==> config.mk <==
export PLATFORM = asap7
export DESIGN_NAME = uart_fp_tx
export DESIGN_NICKNAME = d
export VERILOG_FILES = /design/src/rtl/uart_fp_tx.sv
export SDC_FILE = /design/constraint.sdc
export NUM_CORES = 1
export LEC_CHECK = 0
export ABC_AREA = 1
export ABC_CLOCK_PERIOD_IN_PS = 1250
export BUFFER_PORTS_ARGS = -buffer_cell BUFx3_ASAP7_75t_R
export CAP_MARGIN = 5
export CELL_PAD_IN_SITES_DETAIL_PLACEMENT = 1
export CELL_PAD_IN_SITES_GLOBAL_PLACEMENT = 1
export CORE_UTILIZATION = 42
export CORNER = TC
export DETAILED_ROUTE_END_ITERATION = 10
export PLACE_DENSITY = 0.81
export SLEW_MARGIN = 15
export SYNTH_ARGS = -nofsm -noshare
export SYNTH_HDL_FRONTEND = slang
export SYNTH_SLANG_ARGS = --single-unit
==> constraint.sdc <==
# times in ps, capacitances in fF
create_clock -name clk -period 1250 [get_ports clk]
set_input_delay 62.5 -clock clk [delete_from_list [all_inputs] [get_ports clk]]
set_output_delay 62.5 -clock clk [all_outputs]
set_load 0.5 [all_outputs]
==> src/rtl/uart_fp_tx.sv <==
// uart_fp_tx: 8N1 UART transmitter sending one field element LSB byte first, then pulsing done
module uart_fp_tx #(
  parameter int CLK_FREQ     = 100000000,
  parameter int BAUD_RATE    = 460800,
  parameter int DATA_W       = 289,
  parameter int CLKS_PER_BIT = CLK_FREQ / BAUD_RATE,
  parameter int NBYTES       = (DATA_W + 7) / 8
) (
  input  logic              clk,
  input  logic              rst,
  input  logic [DATA_W-1:0] din,
  input  logic              din_valid,
  output logic              din_ready,
  output logic              txd,
  output logic              busy,
  output logic              done
);
  localparam int SW = NBYTES * 8;
  localparam int BW = $clog2(CLKS_PER_BIT);
  localparam int YW = NBYTES > 1 ? $clog2(NBYTES) : 1;
  localparam logic [YW-1:0] LAST_BYTE = YW'(NBYTES - 1);
  localparam logic [BW-1:0] LAST_TICK = BW'(CLKS_PER_BIT - 1);
  typedef enum logic [1:0] {IDLE, START, DATA, STOP} state_t;
  state_t state, state_n;
  logic [BW-1:0] baud_cnt, baud_n;
  logic [2:0] bit_cnt, bit_n;
  logic [YW-1:0] byte_cnt, byte_n;
  logic [SW-1:0] sreg, sreg_n;
  logic txd_n, done_n, tick;
  assign tick = baud_cnt == LAST_TICK;
  assign din_ready = state == IDLE;
  assign busy = state != IDLE;
  // next-state logic; txd and done are computed from the next state so both outputs come straight from flops
  always_comb begin
    state_n = state;
    baud_n = baud_cnt + BW'(1);
    bit_n = bit_cnt;
    byte_n = byte_cnt;
    sreg_n = sreg;
    done_n = 1'b0;
    case (state)
      IDLE: begin
        baud_n = '0;
        if (din_valid) begin
          sreg_n = SW'(din);
          byte_n = '0;
          state_n = START;
        end
      end
      START: if (tick) begin
        baud_n = '0;
        bit_n = '0;
        state_n = DATA;
      end
      DATA: if (tick) begin
        baud_n = '0;
        bit_n = bit_cnt + 3'd1;
        state_n = bit_cnt == 3'd7 ? STOP : DATA;
      end
      STOP: if (tick) begin
        baud_n = '0;
        if (byte_cnt == LAST_BYTE) begin
          state_n = IDLE;
          done_n = 1'b1;
        end else begin
          byte_n = byte_cnt + YW'(1);
          sreg_n = sreg >> 8;
          state_n = START;
        end
      end
      default: state_n = IDLE;
    endcase
    txd_n = state_n == START ? 1'b0 : state_n == DATA ? sreg_n[bit_n] : 1'b1;
  end
  // state, counters, payload and registered line outputs; reset drops any frame in flight
  always_ff @(posedge clk or posedge rst) begin
    if (rst) begin
      state <= IDLE;
      baud_cnt <= '0;
      bit_cnt <= '0;
      byte_cnt <= '0;
      sreg <= '0;
      txd <= 1'b1;
      done <= 1'b0;
    end else begin
      state <= state_n;
      baud_cnt <= baud_n;
      bit_cnt <= bit_n;
      byte_cnt <= byte_n;
      sreg <= sreg_n;
      txd <= txd_n;
      done <= done_n;
    end
  end
endmodule

# --- Word level (Yosys, flattened, before mapping) ---
# Cells that the tools add are included.
totals:
  ff_bits: 317
  latchBits: 0
  ram_bits: 0
  romBits: 0
  in_bits: 292
  out_inout_bits: 4
  wordCells: 55
  n_memories: 0
op_classes:
  n_addsub: 3
  multipliers: 0
  div: 0
  magnitude_cmp: 1
  n_eq_ne: 11
  shift: 0
  muxes: 27
  bitwise_logic: 0
  reduce_logical: 5
op_table:
  columns: ["op", "n"]
  rows:
  - ["296-bit 2-to-1 mux", 3]
  - ["296-bit one-hot mux with 2 select lines", 1]
  - ["6-bit 2-to-1 mux", 3]
  - ["8-bit one-hot mux with 2 select lines", 1]
  - ["6-bit one-hot mux with 2 select lines", 1]
  - ["3-bit by 10-bit less-than comparator with 1-bit output (second input constant)", 1]
  - ["8-bit by 1-bit adder with 8-bit output (second input constant)", 1]
  - ["8-bit == test (second input constant)", 1]
  - ["1-bit 2-to-1 mux", 8]
  - ["2-bit 2-to-1 mux", 4]
  - ["8-bit 2-to-1 mux", 1]
  - ["2-bit one-hot mux with 4 select lines", 1]
  - ["6-bit by 1-bit adder with 6-bit output (second input constant)", 1]
  - ["2-bit == test (second input constant)", 3]
  - ["6-bit == test (second input constant)", 1]
  - ["3-bit 2-to-1 mux", 2]
  - ["2-bit inequality test (second input constant)", 3]
  - ["3-bit one-hot mux with 2 select lines", 1]
  - ["2-bit by 1-bit == test with 1-bit output (second input constant)", 2]
  - ["4-bit AND reduction", 1]
  - ["2-bit nonzero test", 2]
  - ["3-bit by 1-bit adder with 3-bit output (second input constant)", 1]
  - ["1-bit binary-select mux with 3-bit select", 1]
  - ["3-bit == test (second input constant)", 1]
  - ["2 further kinds", 2]

# --- Longest topological paths before layout ---
# Gate-level depths: netlist of the first run.
depth:
  ltp_word: 8
  mapped_depth: 13
  ltp_nobuf: 13

# --- Worst setup path before layout of the first run ---
# No wires, ideal clock.
synth_timing:
  kind: "flip-flop to flip-flop"
  start: "register baud_cnt[5]"
  end: "register byte_cnt[5]"
  setup_time_ps: 21.7
  arrival_ps: 301.1
  slack_ps: 927.2
  stages_incl_launch_ff: 12
  path_buffers: 0
  period_less_slack_ps: 322.8
  path_cell_list: "DFFASRHQNx1 -> NAND2x2 -> INVx2 -> NAND2x1 -> NOR2x2 -> NAND2x2 -> NOR2x2 -> NOR2x2 -> OR4x1 -> NOR2x1 -> XOR2x1 -> NOR2x1"
synth_between:
  elab_chain_cells: 3
synth_rtl:
  columns: ["item", "line_no", "rtl"]
  rows:
  - ["start: declaration", "25", "logic [BW-1:0] baud_cnt, baud_n;"]
  - ["start signal: assignment", "87", "baud_cnt <= baud_n;"]
  - ["8-bit == test", "30", "assign tick = baud_cnt == LAST_TICK;"]
  - ["2-bit inequality test (no source line)", null, null]
  - ["4-bit AND reduction (no source line)", null, null]
  - ["end signal: assignment", "89", "byte_cnt <= byte_n;"]
  - ["end: declaration", "27", "logic [YW-1:0] byte_cnt, byte_n;"]
# No other way between the ends.
# A chain may end at the register's enable or synchronous reset.

# --- Worst setup path after layout of the first run ---
layout_timing:
  start: "register byte_cnt[0]"
  end: "register sreg[127]"
layout_between:
  elab_chain_cells: 3
layout_rtl:
  columns: ["item", "line_no", "rtl"]
  rows:
  - ["6-bit == test", "62", "if (byte_cnt == LAST_BYTE) begin"]
  - ["2-bit inequality test (no source line)", null, null]
  - ["4-bit AND reduction (no source line)", null, null]
  - ["end signal: assignment", "90", "sreg <= sreg_n;"]
  - ["end: declaration", "28", "logic [SW-1:0] sreg, sreg_n;"]
# No other way between the ends.

==> results of run 1 <==
[flip-flops by register name, summed over array words and instances, names as in the netlist]
signal,flops
baud_cnt,8
bit_cnt,3
byte_cnt,6
done,1
sreg,289
state,2
txd,1
[worst max-delay path, cell delays in order, from the launching register on]
cell	delay (ps)
DFFASRHQNx1	75
NAND2x1	32
INVx2	17
NAND3x2	33
NAND2x2	25
NOR2x2	57
NOR2x2	85
BUFx6f	60
BUFx24	59
AO32x1	54
AO21x1	25
[layout make-up]
type | instances | share of cell area [%]
Clock buffer | 28 | 2.62
Clock inverter | 4 | 0.203
Inverter | 319 | 5.18
Multi-Input combinational cell | 719 | 28.6
Sequential cell | 310 | 43.0
Tap cell | 168 | 1.79
Tie cell | 310 | 4.96
Timing Repair Buffer | 439 | 13.6
[cells in the mapped netlist, drive strengths merged]
library cell	instances	area (µm²)
OA22	2	0.292
AO221	155	22.6
AOI22	1	0.146
AO32	127	14.8
BUF	126	9.49
OR4	3	0.306
NAND2	32	3.03
AND2	5	0.437
INV	319	14.1
AND3	171	15.0
OAI21	21	2.45
OR3	1	0.0875
XOR2	1	0.175
NOR3	4	0.642
NOR2	31	3.00
AOI21	13	1.52
OA21	11	1.12
DFFASRHQN	310	118
AO21	136	11.9
NAND3	4	0.773
OR2	1	0.0875
TIEHI	1	0.0437
[worst max-delay path by stage]
stage	endpoint	slack [ps]	depth (start not counted)
global route	sreg[87]	633	10
detailed placement	byte_cnt[5]	669	12
floorplan	txd	12	1
finish	sreg[127]	653	10
global placement	byte_cnt[5]	682	12
CTS	byte_cnt[5]	668	12
[through the flow]
| stage | power [mW] | utilization, % | hold WS [ps] |
|---|---|---|---|
| after detailed placement | 0.206 | 49.5 | 63.6 |
| after floorplan | 0.182 | - | 59.4 |
| after global placement | 0.206 | 49.5 | 60.9 |
| after global routing | 0.446 | 52.9 | 2.95 |
| final | 0.434 | 52.9 | -0.530 |
| after CTS | 0.435 | 52.8 | 4.30 |
[power by group through the flow]
| stage | sequential (mW) | combinational [mW] | clock, mW |
|---|---|---|---|
| 2_1_floorplan | 0.167 | 0.0144 | 0 |
| 3_3_place_gp | 0.167 | 0.0389 | 0 |
| 3_5_place_dp | 0.167 | 0.0389 | 0 |
| 4_1_cts | 0.163 | 0.0460 | 0.227 |
| 5_1_grt | 0.162 | 0.0487 | 0.235 |
| 6_report | 0.162 | 0.0464 | 0.225 |
[cells by family (layout without fill, tap and decap cells)]
group | after synthesis | count (layout) | share of synthesized area, %
AOI/OAI and AO/OA | 466 | 466 | 25.0
buffers and inverters | 445 | 790 | 10.8
DFF | 310 | 310 | 53.5
and+or+nand+nor | 252 | 252 | 10.6
other | 1 | 310 | 0.0199
xor gates and xnor gates | 1 | 1 | 0.0797
[repair_timing]
item                                   4_1_cts  5_1_grt
setup buffers                                0        0
endpoints found under the hold margin      126        0
hold buffers                               126        0
[layer usage]
| layer | global-route usage (%) | up-vias | wire length [µm] |
|---|---|---|---|
| M7 | 0 | - | 0 |
| M6 | 0 | 0 | 0 |
| M5 | 3.42 | 2 | 296 |
| M4 | 2.34 | 240 | 771 |
| M3 | 23.9 | 1539 | 3020 |
| M2 | 26.3 | 9809 | 1950 |
| M1 | - | 6179 | - |
==> results.md, run 1 <==
Die:
- The overall die width is 24.9 µm.
- The core footprint is 517 µm².
- The number of primary I/O pins is around 300.
- The die height is 24.9 µm.
- The die covers between 600 and 700 µm².
- After floorplanning, the core was divided into 84 placement rows.
- The starting utilization of the core area is 42.5%.

Placement:
- The cell area reported after detailed placement is around 260 µm².
- Summed over all nets, the half-perimeter wirelength after detailed placement is 4040 µm.
- At the placement stage, the worst setup path has a slack of 669 ps.
- After detailed placement, the design holds a cell count of 2137.
- The global placement routability congestion is ~0.56.
- Input and output buffers added on the ports amount to 295.

Global route:
- The wire length of the first global-routing pass is 9120 µm.
- The global-route congestion overflow total is 0.
- The pin count of the biggest net entering global routing is 169.
- The via count of the first global-routing pass is around 17000.
- The global-route total usage across every layer is around 11%.

Clock network:
- The number of CTS-inserted buffers is 18.
- The clock network latency to the later pin of the worst-skew pair is 90 ps.
- Gates resized during post-CTS repair numbered 0.
- The clock net in this run drives a total of 310 sinks.
- The deepest level of the CTS H-tree is 1.
- The clock transition at the register clock pins on the worst setup and hold paths after CTS is 19 ps.
- The TritonCTS clock tree is built.
- The clock passes through at most 3 buffers.
- The buffer cell driving the clock tree root is BUFx8.

Setup path:
- The worst setup path startpoint is byte_cnt[0].
- The startpoint identified for the worst register-to-register timing path is byte_cnt[0].
- STA puts the critical path data required time at 1327 ps.
- STA classifies the critical path endpoint as a flop.
- The destination of the worst register-to-register timing path is sreg[127].
- The critical-path maximum fanout is 95.
- For flop-to-flop paths, the worst setup slack is 653 ps.
- The number of cell instances on the worst register-to-register path is 10.
- Data arrives at the worst endpoint at 674 ps.
- The kind of critical path is flop to flop.
- The kind of launch point of the worst setup path is a flop.

Timing:
- Measured against its own limit, the worst slew margin works out to 18.2%.
- The final cycle utilization of the critical path is 47.8%.
- The count of pins over their slew limit is 0.
- For the final database, setup skew stands at about 9.7 ps.
- The maximum operating frequency is about 1700 MHz.
- Setup repair after global routing left no endpoint under its margin.
- The smallest setup slack after layout is roughly 650 ps.
- Setup violations remaining at the end of the flow were counted as 0.
- The post-layout minimum cycle time is 597 ps.
- The final total negative setup slack is 0 ps.
- At the pin with the least slew margin, the transition time is 262 ps.
- Hold timing on the final database bottoms out at a slack of -0.530 ps.
- The final hold violation count is 2.

Detailed routing:
- In this run, the number of DRC markers left after iteration 0 of detailed routing was roughly 680.
- The first TritonRoute pass finished after 5 iterations.
- The detailed router placed 17769 vias in this run.
- The count of nets left with antenna violations once routing finished came out at 0.
- The residual DRC count is 0.
- Dividing the detail-routed wire length by the instance count gives 2.62 µm.
- The routed wire length is 6030 µm.
- Dividing the detail-routed via count by the number of cells gives between 7 and 8.

Finish:
- Once layout is complete, the cells apart from fillers number 2297.
- With fillers left out, the area of the finished cells amounts to 273 µm².
- The top cell types in the final layout, fill and taps aside, are 310 x DFFASRHQNx1, 310 x TIEHIx1, 309 x INVx1.
- Summing all multi-input logic gate instances after layout gives 78.3 µm².
- The register area is around 120 µm².
- The final layout contains about 2400 nets.
- Fill cells in the final layout number 3488.
- The share of cells above drive strength 1 is 24.0%.
- Compared with the post-synthesis result, the final layout area differs by 24.6%.
- The number of antenna diodes in the final layout is 0.

Power and ir drop:
- Per report_power, the sequential group accounts for 37.4% of the total.
- The switching power as a share of total power is 29.4%.
- The analysis attributes to cell leakage a power of 201 nW.
- The clock share of power is 51.9%.
- The power share of the combinational group is 10.7%.
- Across the VDD grid, the largest voltage drop is 0.946 mV.
- The cell area power density is 1590 mW/mm².
- The internal power of the cells totals 0.306 mW.
- The analysis attributes to net switching a power of ~0.13 mW.

Logic synthesis:
- The synthesized netlist occupies a cell area of approximately 220 µm².
- The distinct cell type count of the synthesized netlist is 29.
- A synthesized cell averages 0.149 µm².
- Of the synthesized area, sequential elements account for 53.5%.
- The number of synthesized register bits is 310.
- The Yosys warning count is 1.
- Synthesis produced ~1500 cells.

Run status:
- The run finished, with violations left.
- The final reports fail on hold timing.

Min path:
- The classification of the worst-slack hold path is input pin to asynchronous set/reset pin.

Flow run:
- Across the run, the number of max-cap violations was 0.
(Power assumes the default switching activity.)
==> inputs of run 2 (changes only) <==
ABC_AREA = 0   (was 1)
ABC_CLOCK_PERIOD_IN_PS = 556   (was 1250)
CORE_UTILIZATION = 46   (was 42)
PLACE_DENSITY = 0.84   (was 0.81)
clock period = 556 ps   (was 1250 ps; I/O delays follow)
==> results.md, run 2 <==
Run status:
- The run finished, with violations left.
- The checks that failed: hold timing.

Timing:
- The relative slew slack is 4.37% (-14 points).
- The maximum operating frequency is 2140 MHz (+28%).
- The slew at the pin with the worst max-slew slack is 306 ps (+44.2 ps).
- The post-route clock skew is 12.2 ps (+2.44 ps).
- The final total negative setup slack was 0 ps (unchanged).
- The count of pins over their slew limit is 0 (unchanged).
- The final hold violation count is 1 (-1).
- The post-layout minimum cycle time is 468 ps (-129 ps).
- The final cycle utilization of the critical path is 84.1% (+36 points).
- The count of final setup violators was 0 (unchanged).
- The final worst hold slack came to -2.70 ps (-2.16 ps).
- Setup repair after global routing left no endpoint under its margin.

Global route:
- The pin count of the biggest net entering global routing came to 108 (-36%).
- The via count of the first global-routing pass came to 18089 (+9.2%).
- The wire length of the first global-routing pass was 10400 µm (+14%).
- The M2 capacity usage during global routing was 32.2% (+5.9 points).
- The global-route congestion overflow total is 0 (unchanged).
- The global routing usage on M3 is 31.8% (+7.8 points).
- The global-route track usage on M4 came to 3.07% (+0.72 points).
- The global routing stage identified its most utilized layer as M2.
- The global-route total usage across every layer is 14.3% (+2.8 points).

Clock network:
- The total clock sinks is 310 (unchanged).
- The worst-case clock buffer depth is 3 (unchanged).
- The tree is rooted in a BUFx8.
- The quantity of gates resized following cts is 0 (unchanged).
- The deepest level of the CTS H-tree was 1 (unchanged).
- The number of CTS-inserted buffers is 18 (unchanged).
- The clock transition at the register clock pins on the worst setup and hold paths after CTS is 22 ps (+3 ps).
- The clock network latency to the later pin of the worst-skew pair came to 92 ps (+3 ps).
- The TritonCTS clock tree is built.

Finish:
- The number of nets in the finished design is 2856 (+19%).
- The library cells used most frequently in the layout, excluding fill and tap cells, are 579 x BUFx2, 313 x BUFx3, 310 x DFFASRHQNx1, 310 x TIEHIx1, 304 x INVx1.
- The flip-flop count of the largest register, all copies and words added is 289 (unchanged).
- The post-layout utilization of the core came to 65.6% (+13 points).
- The largest registers in the layout are sreg x289, baud_cnt x8, byte_cnt x6.
- More flip-flops sit in one register than any other, and that register is sreg.
- The number of diodes is 0 (unchanged).
- From synthesis to final layout, the design area changed by 40.6%.
- The most common cell after layout, fill and taps aside is BUFx2.
- The share of cells above drive strength 1 is 48.4% (+24 points).

Setup path:
- STA classifies the critical path endpoint as a flop.
- The worst setup path startpoint is baud_cnt[0].
- The startpoint identified for the worst register-to-register timing path is baud_cnt[0].
- The data required time of the worst path is 640 ps (-687 ps).
- The critical-path maximum fanout came to 67 (-29%).
- The most numerous cell type found on the critical path is OR3x1.
- The critical path goes through INVx2 -> OR4x1 -> OR3x1 -> OR3x1 -> BUFx3 -> AND2x2 -> BUFx6f -> AO221x1.
- The worst stage delay on the critical path was 77 ps (-9 ps).
- The kind of launch point of the worst setup path is a flop.
- The arrival time at the worst endpoint is 552 ps (-122 ps).
- The slack of the worst reg-to-reg path was 88 ps (-565 ps).
- The destination of the worst register-to-register timing path is sreg[188].
- The library cell contributing the largest single delay on the critical path is DFFASRHQNx1.
- The critical path is of the flop to flop type.
- The number of cell instances on the worst register-to-register path came to 8 (-2).

Logic synthesis:
- The post-synthesis instance area is 219 µm² (about the same).
- The share of the yosys chip area belonging to registers is 53.6% (about the same).
- The biggest area consumer among synthesized cells is DFFASRHQNx1.
- The mean area per synthesized cell came to 0.152 µm² (+2.3%).
- The number of synthesized register bits is 310 (unchanged).
- The Yosys warning count is 1 (unchanged).
- By count the netlist is led by 310 x DFFASRHQNx1, 305 x INVx1, 282 x AND2x2.
- The primary flip-flop cell chosen by synthesis mapping is DFFASRHQNx1.
- The number of instances in the synthesized netlist was 1440 (-2.4%).
- The share of async-settable or async-resettable flops after synthesis is 100% (unchanged).
- Ranked by total cell area, the synthesized netlist is headed by DFFASRHQNx1 54%, AO221x1 18%, AND2x2 11%.
- The distinct cell type count of the synthesized netlist was 30 (+3.4%).
- The portion of synthesized cell area occupied by the leading cell type was 53.6% (about the same).
- The most used standard cell by instance count after synthesis is DFFASRHQNx1.

Detailed routing:
- The remaining antenna violation count after routing is 0 (unchanged).
- The detail-routed net length per standard cell is 2.97 µm (+13%).
- The via count of the routed design is 20575 (+16%).
- The first-iteration detailed-routing DRC count was 716 (+5.6%).
- The number of detailed-routing iterations run before antenna repair came to 6 (+1).
- The per-cell via count in the routed design is 7.52 (-2.8%).
- The routed wire length is 8120 µm (+35%).
- The residual DRC count is 0 (unchanged).

Die:
- The starting utilization of the core area was 46.7% (+4.2 points).
- The number of primary I/O pins was 296 (unchanged).
- The area of the die came to 568 µm² (-8.1%).
- The core footprint came to 470 µm² (-9.0%).
- The die height is 23.8 µm (-4.1%).
- The standard-cell row count is 80 (-4.8%).
- The overall die width came to 23.8 µm (-4.1%).

Placement:
- The global placement routability congestion was 0.570 (+1.7%).
- The sum of net half-perimeters after detailed placement was 3790 µm (-6.0%).
- The count of buffers inserted at the top-level ports was 295 (unchanged).

Flow run:
- The number of max-capacitance violations reported came to 0 (unchanged).

Power and ir drop:
- The cell area power density came to 3290 mW/mm² (+110%).
- The peak supply drop is 3.86 mV (+310%).
- The static leakage came to 243 nW (+21%).

Min path:
- The tightest min-delay check is of the input pin to asynchronous set/reset pin type.
==> run 2: changes by cell type in the layout (fill, tap and decap cells not counted), sizes merged, moves of 15 or more <==
cell / change
BUF: +456
AO221: +119
AND3: -129
OAI21: -15
AND2: +277
AO32: -127
AO21: -119
NAND2: -23
==> run 2: cells by family after synthesis <==
kind of cell / count (synthesis) / synth area share, %
xor+xnor: 6 / 0.439
simple gates: 398 / 16.2
other cells: 1 / 0.0199
buf+inv: 412 / 9.62
flops: 310 / 53.6
compound gates: 313 / 20.1
==> run 2: worst max-delay path, delay by kind of cell, from the launching register on <==
family          cells  cell delay [ps]
compound gates      1               52
flops               1               77
simple gates        4              188
buf+inv             3               99
==> run 2: how the worst max path moves through the flow <==
stage	to	slack [ps]
2_1_floorplan	txd	133
3_3_place_gp	sreg[158]	132
5_1_grt	sreg[188]	86
4_1_cts	sreg[176]	115
6_report	sreg[188]	88
3_5_place_dp	sreg[186]	122
==> run 2: metrics by stage <==
stage / hold slack, ps / power (mW) / std cells / instance area [µm²] / setup WS (ps)
after floorplan: 35.7 / 0.399 / 1749 / 233 / 133
after global placement: 51.1 / 0.453 / 2128 / 259 / 132
after detailed placement: 51.3 / 0.453 / 2128 / 259 / 122
after CTS: -22.2 / 0.979 / 2594 / 298 / 115
after global routing: 1.89 / 1.04 / 2736 / 308 / 86.1
final: -2.70 / 1.02 / 2736 / 308 / 88.4
==> run 2: per-layer routing <==
layer,vias up,wire [µm]
M3,2187,4370
M7,-,0
M5,2,314
M4,273,1010
M2,11271,2420
M1,6842,-
M6,0,1
==> run 2: where the power goes <==
| part | internal [mW] | switching [mW] |
|---|---|---|
| clock | 0.246 | 0.249 |
| combinational | 0.0909 | 0.0673 |
| sequential | 0.362 | 0 |
| total | 0.699 | 0.317 |
==> run 2: layout make-up <==
type                            count  area [µm²]
Clock inverter                      7        1.05
Fill cell                        3570         162
Inverter                          309        13.7
Tap cell                          160        4.67
Clock buffer                       25        6.40
Timing Repair Buffer              898        70.9
Tie cell                          310        13.6
Multi-Input combinational cell    717        80.7
Sequential cell                   310         118
==> run 2: timing repair <==
action	CTS	global route
setup buffers	0	0
hold buffers	434	142
endpoints found under the hold margin	375	72
endpoints found under the setup margin	0	0
==> inputs of run 3 (changes only) <==
ABC_CLOCK_PERIOD_IN_PS = 380   (was 556)
CORE_UTILIZATION = 42   (was 46)
PLACE_DENSITY = 0.81   (was 0.84)
clock period = 380 ps   (was 556 ps; I/O delays follow)
==> results.md, run 3 (synthesis gave the netlist of run 2 again) <==
Timing:
- Setup repair after global routing left no endpoint under its margin.
- The count of final setup violators is 0 (unchanged).
- The slew at the pin with the worst max-slew slack is 137 ps (-169 ps).
- The final cycle utilization of the critical path is 97.1% (+13 points).
- The count of pins over their slew limit came to 0 (unchanged).
- The post-route clock skew came to 9.55 ps (-2.62 ps).
- The final worst hold slack is -1.02 ps (+1.67 ps).
- The post-layout minimum cycle time is 369 ps (-98.8 ps).
- The maximum operating frequency was 2710 MHz (+27%).
- The final total negative setup slack was 0 ps (unchanged).
- The relative slew slack came to 57.2% (+53 points).
- The final hold violation count is 3 (+2).

Finish:
- The growth of design area from synthesis to finish is 46.5%.
- In the layout the commonest cells are 721 x BUFx2, 326 x BUFx3, 310 x DFFASRHQNx1, 310 x TIEHIx1, 304 x INVx1.
- The register containing the most flip-flops in the final layout is sreg.
- The number of fillers in the final layout is 3876 (+8.6%).
- The final design area excluding fillers is 321 µm² (+4.2%).
- The number of nets in the finished design is 3024 (+5.9%).
- The number of diodes is 0 (unchanged).
- In the final layout, the registers with the most flip-flops are sreg x289, baud_cnt x8, byte_cnt x6.
- The share of cells above drive strength 1 is 51.5% (+3.1 points).
- The most common cell after layout, fill and taps aside is BUFx2.
- The flip-flop count of the largest register, all copies and words added was 289 (unchanged).
- The number of cells in the finished layout apart from fillers is 2910 (+6.4%).

Placement:
- The cell area reported after detailed placement is 262 µm² (+1.1%).
- The placed cell count is 2159 (+1.5%).
- The global placement routability congestion is 0.565 (-0.82%).
- The count of buffers inserted at the top-level ports was 295 (unchanged).
- The sum of net half-perimeters after detailed placement is 3920 µm (+3.5%).

Detailed routing:
- The number of detailed-routing iterations run before antenna repair was 5 (-1).
- The remaining antenna violation count after routing is 0 (unchanged).
- The routed wire length came to 8150 µm (+0.43%).
- The detail-routed net length per standard cell is 2.80 µm (-5.6%).
- The first-iteration detailed-routing DRC count is 737 (+2.9%).
- The via count of the routed design is 21223 (+3.1%).
- The residual DRC count is 0 (unchanged).
- The per-cell via count in the routed design came to 7.29 (-3.0%).

Clock network:
- The number of CTS-inserted buffers is 18 (unchanged).
- The deepest level of the CTS H-tree was 1 (unchanged).
- The total clock sinks came to 310 (unchanged).
- The clock transition at the register clock pins on the worst setup and hold paths after CTS is 24 ps (+2 ps).
- The buffer cell driving the clock tree root is BUFx8.
- The clock network latency to the later pin of the worst-skew pair was 90 ps (-2 ps).
- The worst-case clock buffer depth is 3 (unchanged).
- The TritonCTS clock tree is built.

Setup path:
- The critical-path maximum fanout came to 12 (-82%).
- STA classifies the critical path endpoint as a flop.
- The arrival time at the worst endpoint is 439 ps (-113 ps).
- The data required time of the worst path is 451 ps (-190 ps).
- The kind of launch point of the worst setup path is a flop.
- The kind of critical path is flop to flop.

Global route:
- The global-route congestion overflow total was 0 (unchanged).
- The via count of the first global-routing pass is 18430 (+1.9%).
- The wire length of the first global-routing pass is 10300 µm (-0.95%).
- The global-route total usage across every layer is 13.0% (-1.3 points).
- The pin count of the biggest net entering global routing is 79 (-27%).

Power and ir drop:
- The total power after layout was 1.47 mW (+45%).
- The peak supply drop was 2.70 mV (-30%).
- The static leakage was 268 nW (+10%).
- The cell area power density was 4570 mW/mm² (+39%).

Die:
- The starting utilization of the core area is 42.4% (-4.2 points).
- The area of the die is 618 µm² (+8.7%).
- The overall die width was 24.9 µm (+4.3%).
- The die height is 24.9 µm (+4.3%).
- The standard-cell row count was 84 (+5.0%).
- The number of primary I/O pins is 296 (unchanged).
- The core footprint is 517 µm² (+10%).

Flow run:
- The number of max-capacitance violations reported was 0 (unchanged).

Min path:
- The min-delay analysis places its worst path in the category input pin to flop.

Run status:
- The run finished, with violations left.
- The final reports fail on hold timing.
==> run 3: cell count changes in the layout (fill, tap and decap cells not counted), moves of 2 or more <==
| cell | change |
|---|---|
| INVx4 | -2 |
| BUFx3 | +13 |
| BUFx6f | +11 |
| BUFx2 | +142 |
==> run 3: area by class of cell <==
cell class | count | area [µm²] | area share [%]
Timing Repair Buffer | 1066 | 84.1 | 26.2
Tie cell | 310 | 13.6 | 4.22
Inverter | 309 | 13.7 | 4.26
Clock inverter | 6 | 0.569 | 0.177
Sequential cell | 310 | 118 | 36.6
Clock buffer | 24 | 6.33 | 1.97
Tap cell | 168 | 4.90 | 1.52
Multi-Input combinational cell | 717 | 80.7 | 25.1
==> run 3: worst paths after layout <==
| path | startpoint | endpoint | slack, ps | cells after the start |
|---|---|---|---|---|
| worst max-delay path | baud_cnt[1] | byte_cnt[5] | 11 | 9 |
| worst min-delay path | din[128] | sreg[128] | -1 | 5 |
| worst max register to register | baud_cnt[1] | byte_cnt[5] | 11 | 9 |
| worst min register to register | sreg[62] | sreg[54] | 68 | 2 |
| max in group asynchronous | rst | state[1] | 266 | 7 |
| min in group asynchronous | rst | txd | 14 | 6 |
==> run 3: power by group <==
group / internal (mW) / switching [mW]
registers: 0.531 / 0
logic: 0.136 / 0.0978
clock network: 0.356 / 0.350
total: 1.02 / 0.448
==> run 3: layer usage <==
metal  GRT usage [%]  wire length (µm)  vias to the layer above
M6                 0                 0                        0
M3              29.4              4470                     2226
M2              27.2              2360                    11534
M4              3.46               977                      285
M5              3.22               341                        2
M1                 -                 -                     7176
M7                 0                 0                        -
==> run 3: metrics by stage <==
step	setup WS (ps)	hold slack (ps)	utilization (%)
finish	11.1	-1.02	62.2
global route	1.46	-1.75	62.2
CTS	9.00	-33.8	58.2
detailed placement	12.2	42.6	50.6
global placement	16.5	42.4	50.6
floorplan	14.0	26.9	-
==> run 3: timing repair <==
action	4_1_cts	5_1_grt
setup buffers	0	1
hold buffers	439	281
endpoints found under the setup margin	0	16
hold endpoints to repair	361	142
==> run 3: critical path, stage by stage, from the launching register on <==
cell and delay [ps]:
DFFASRHQNx1 64, INVx2 11, OR4x2 56, OR3x1 38, OR3x1 36, BUFx3 33
OR3x1 43, OR2x2 30, XNOR2x2 28, NOR2x1 10
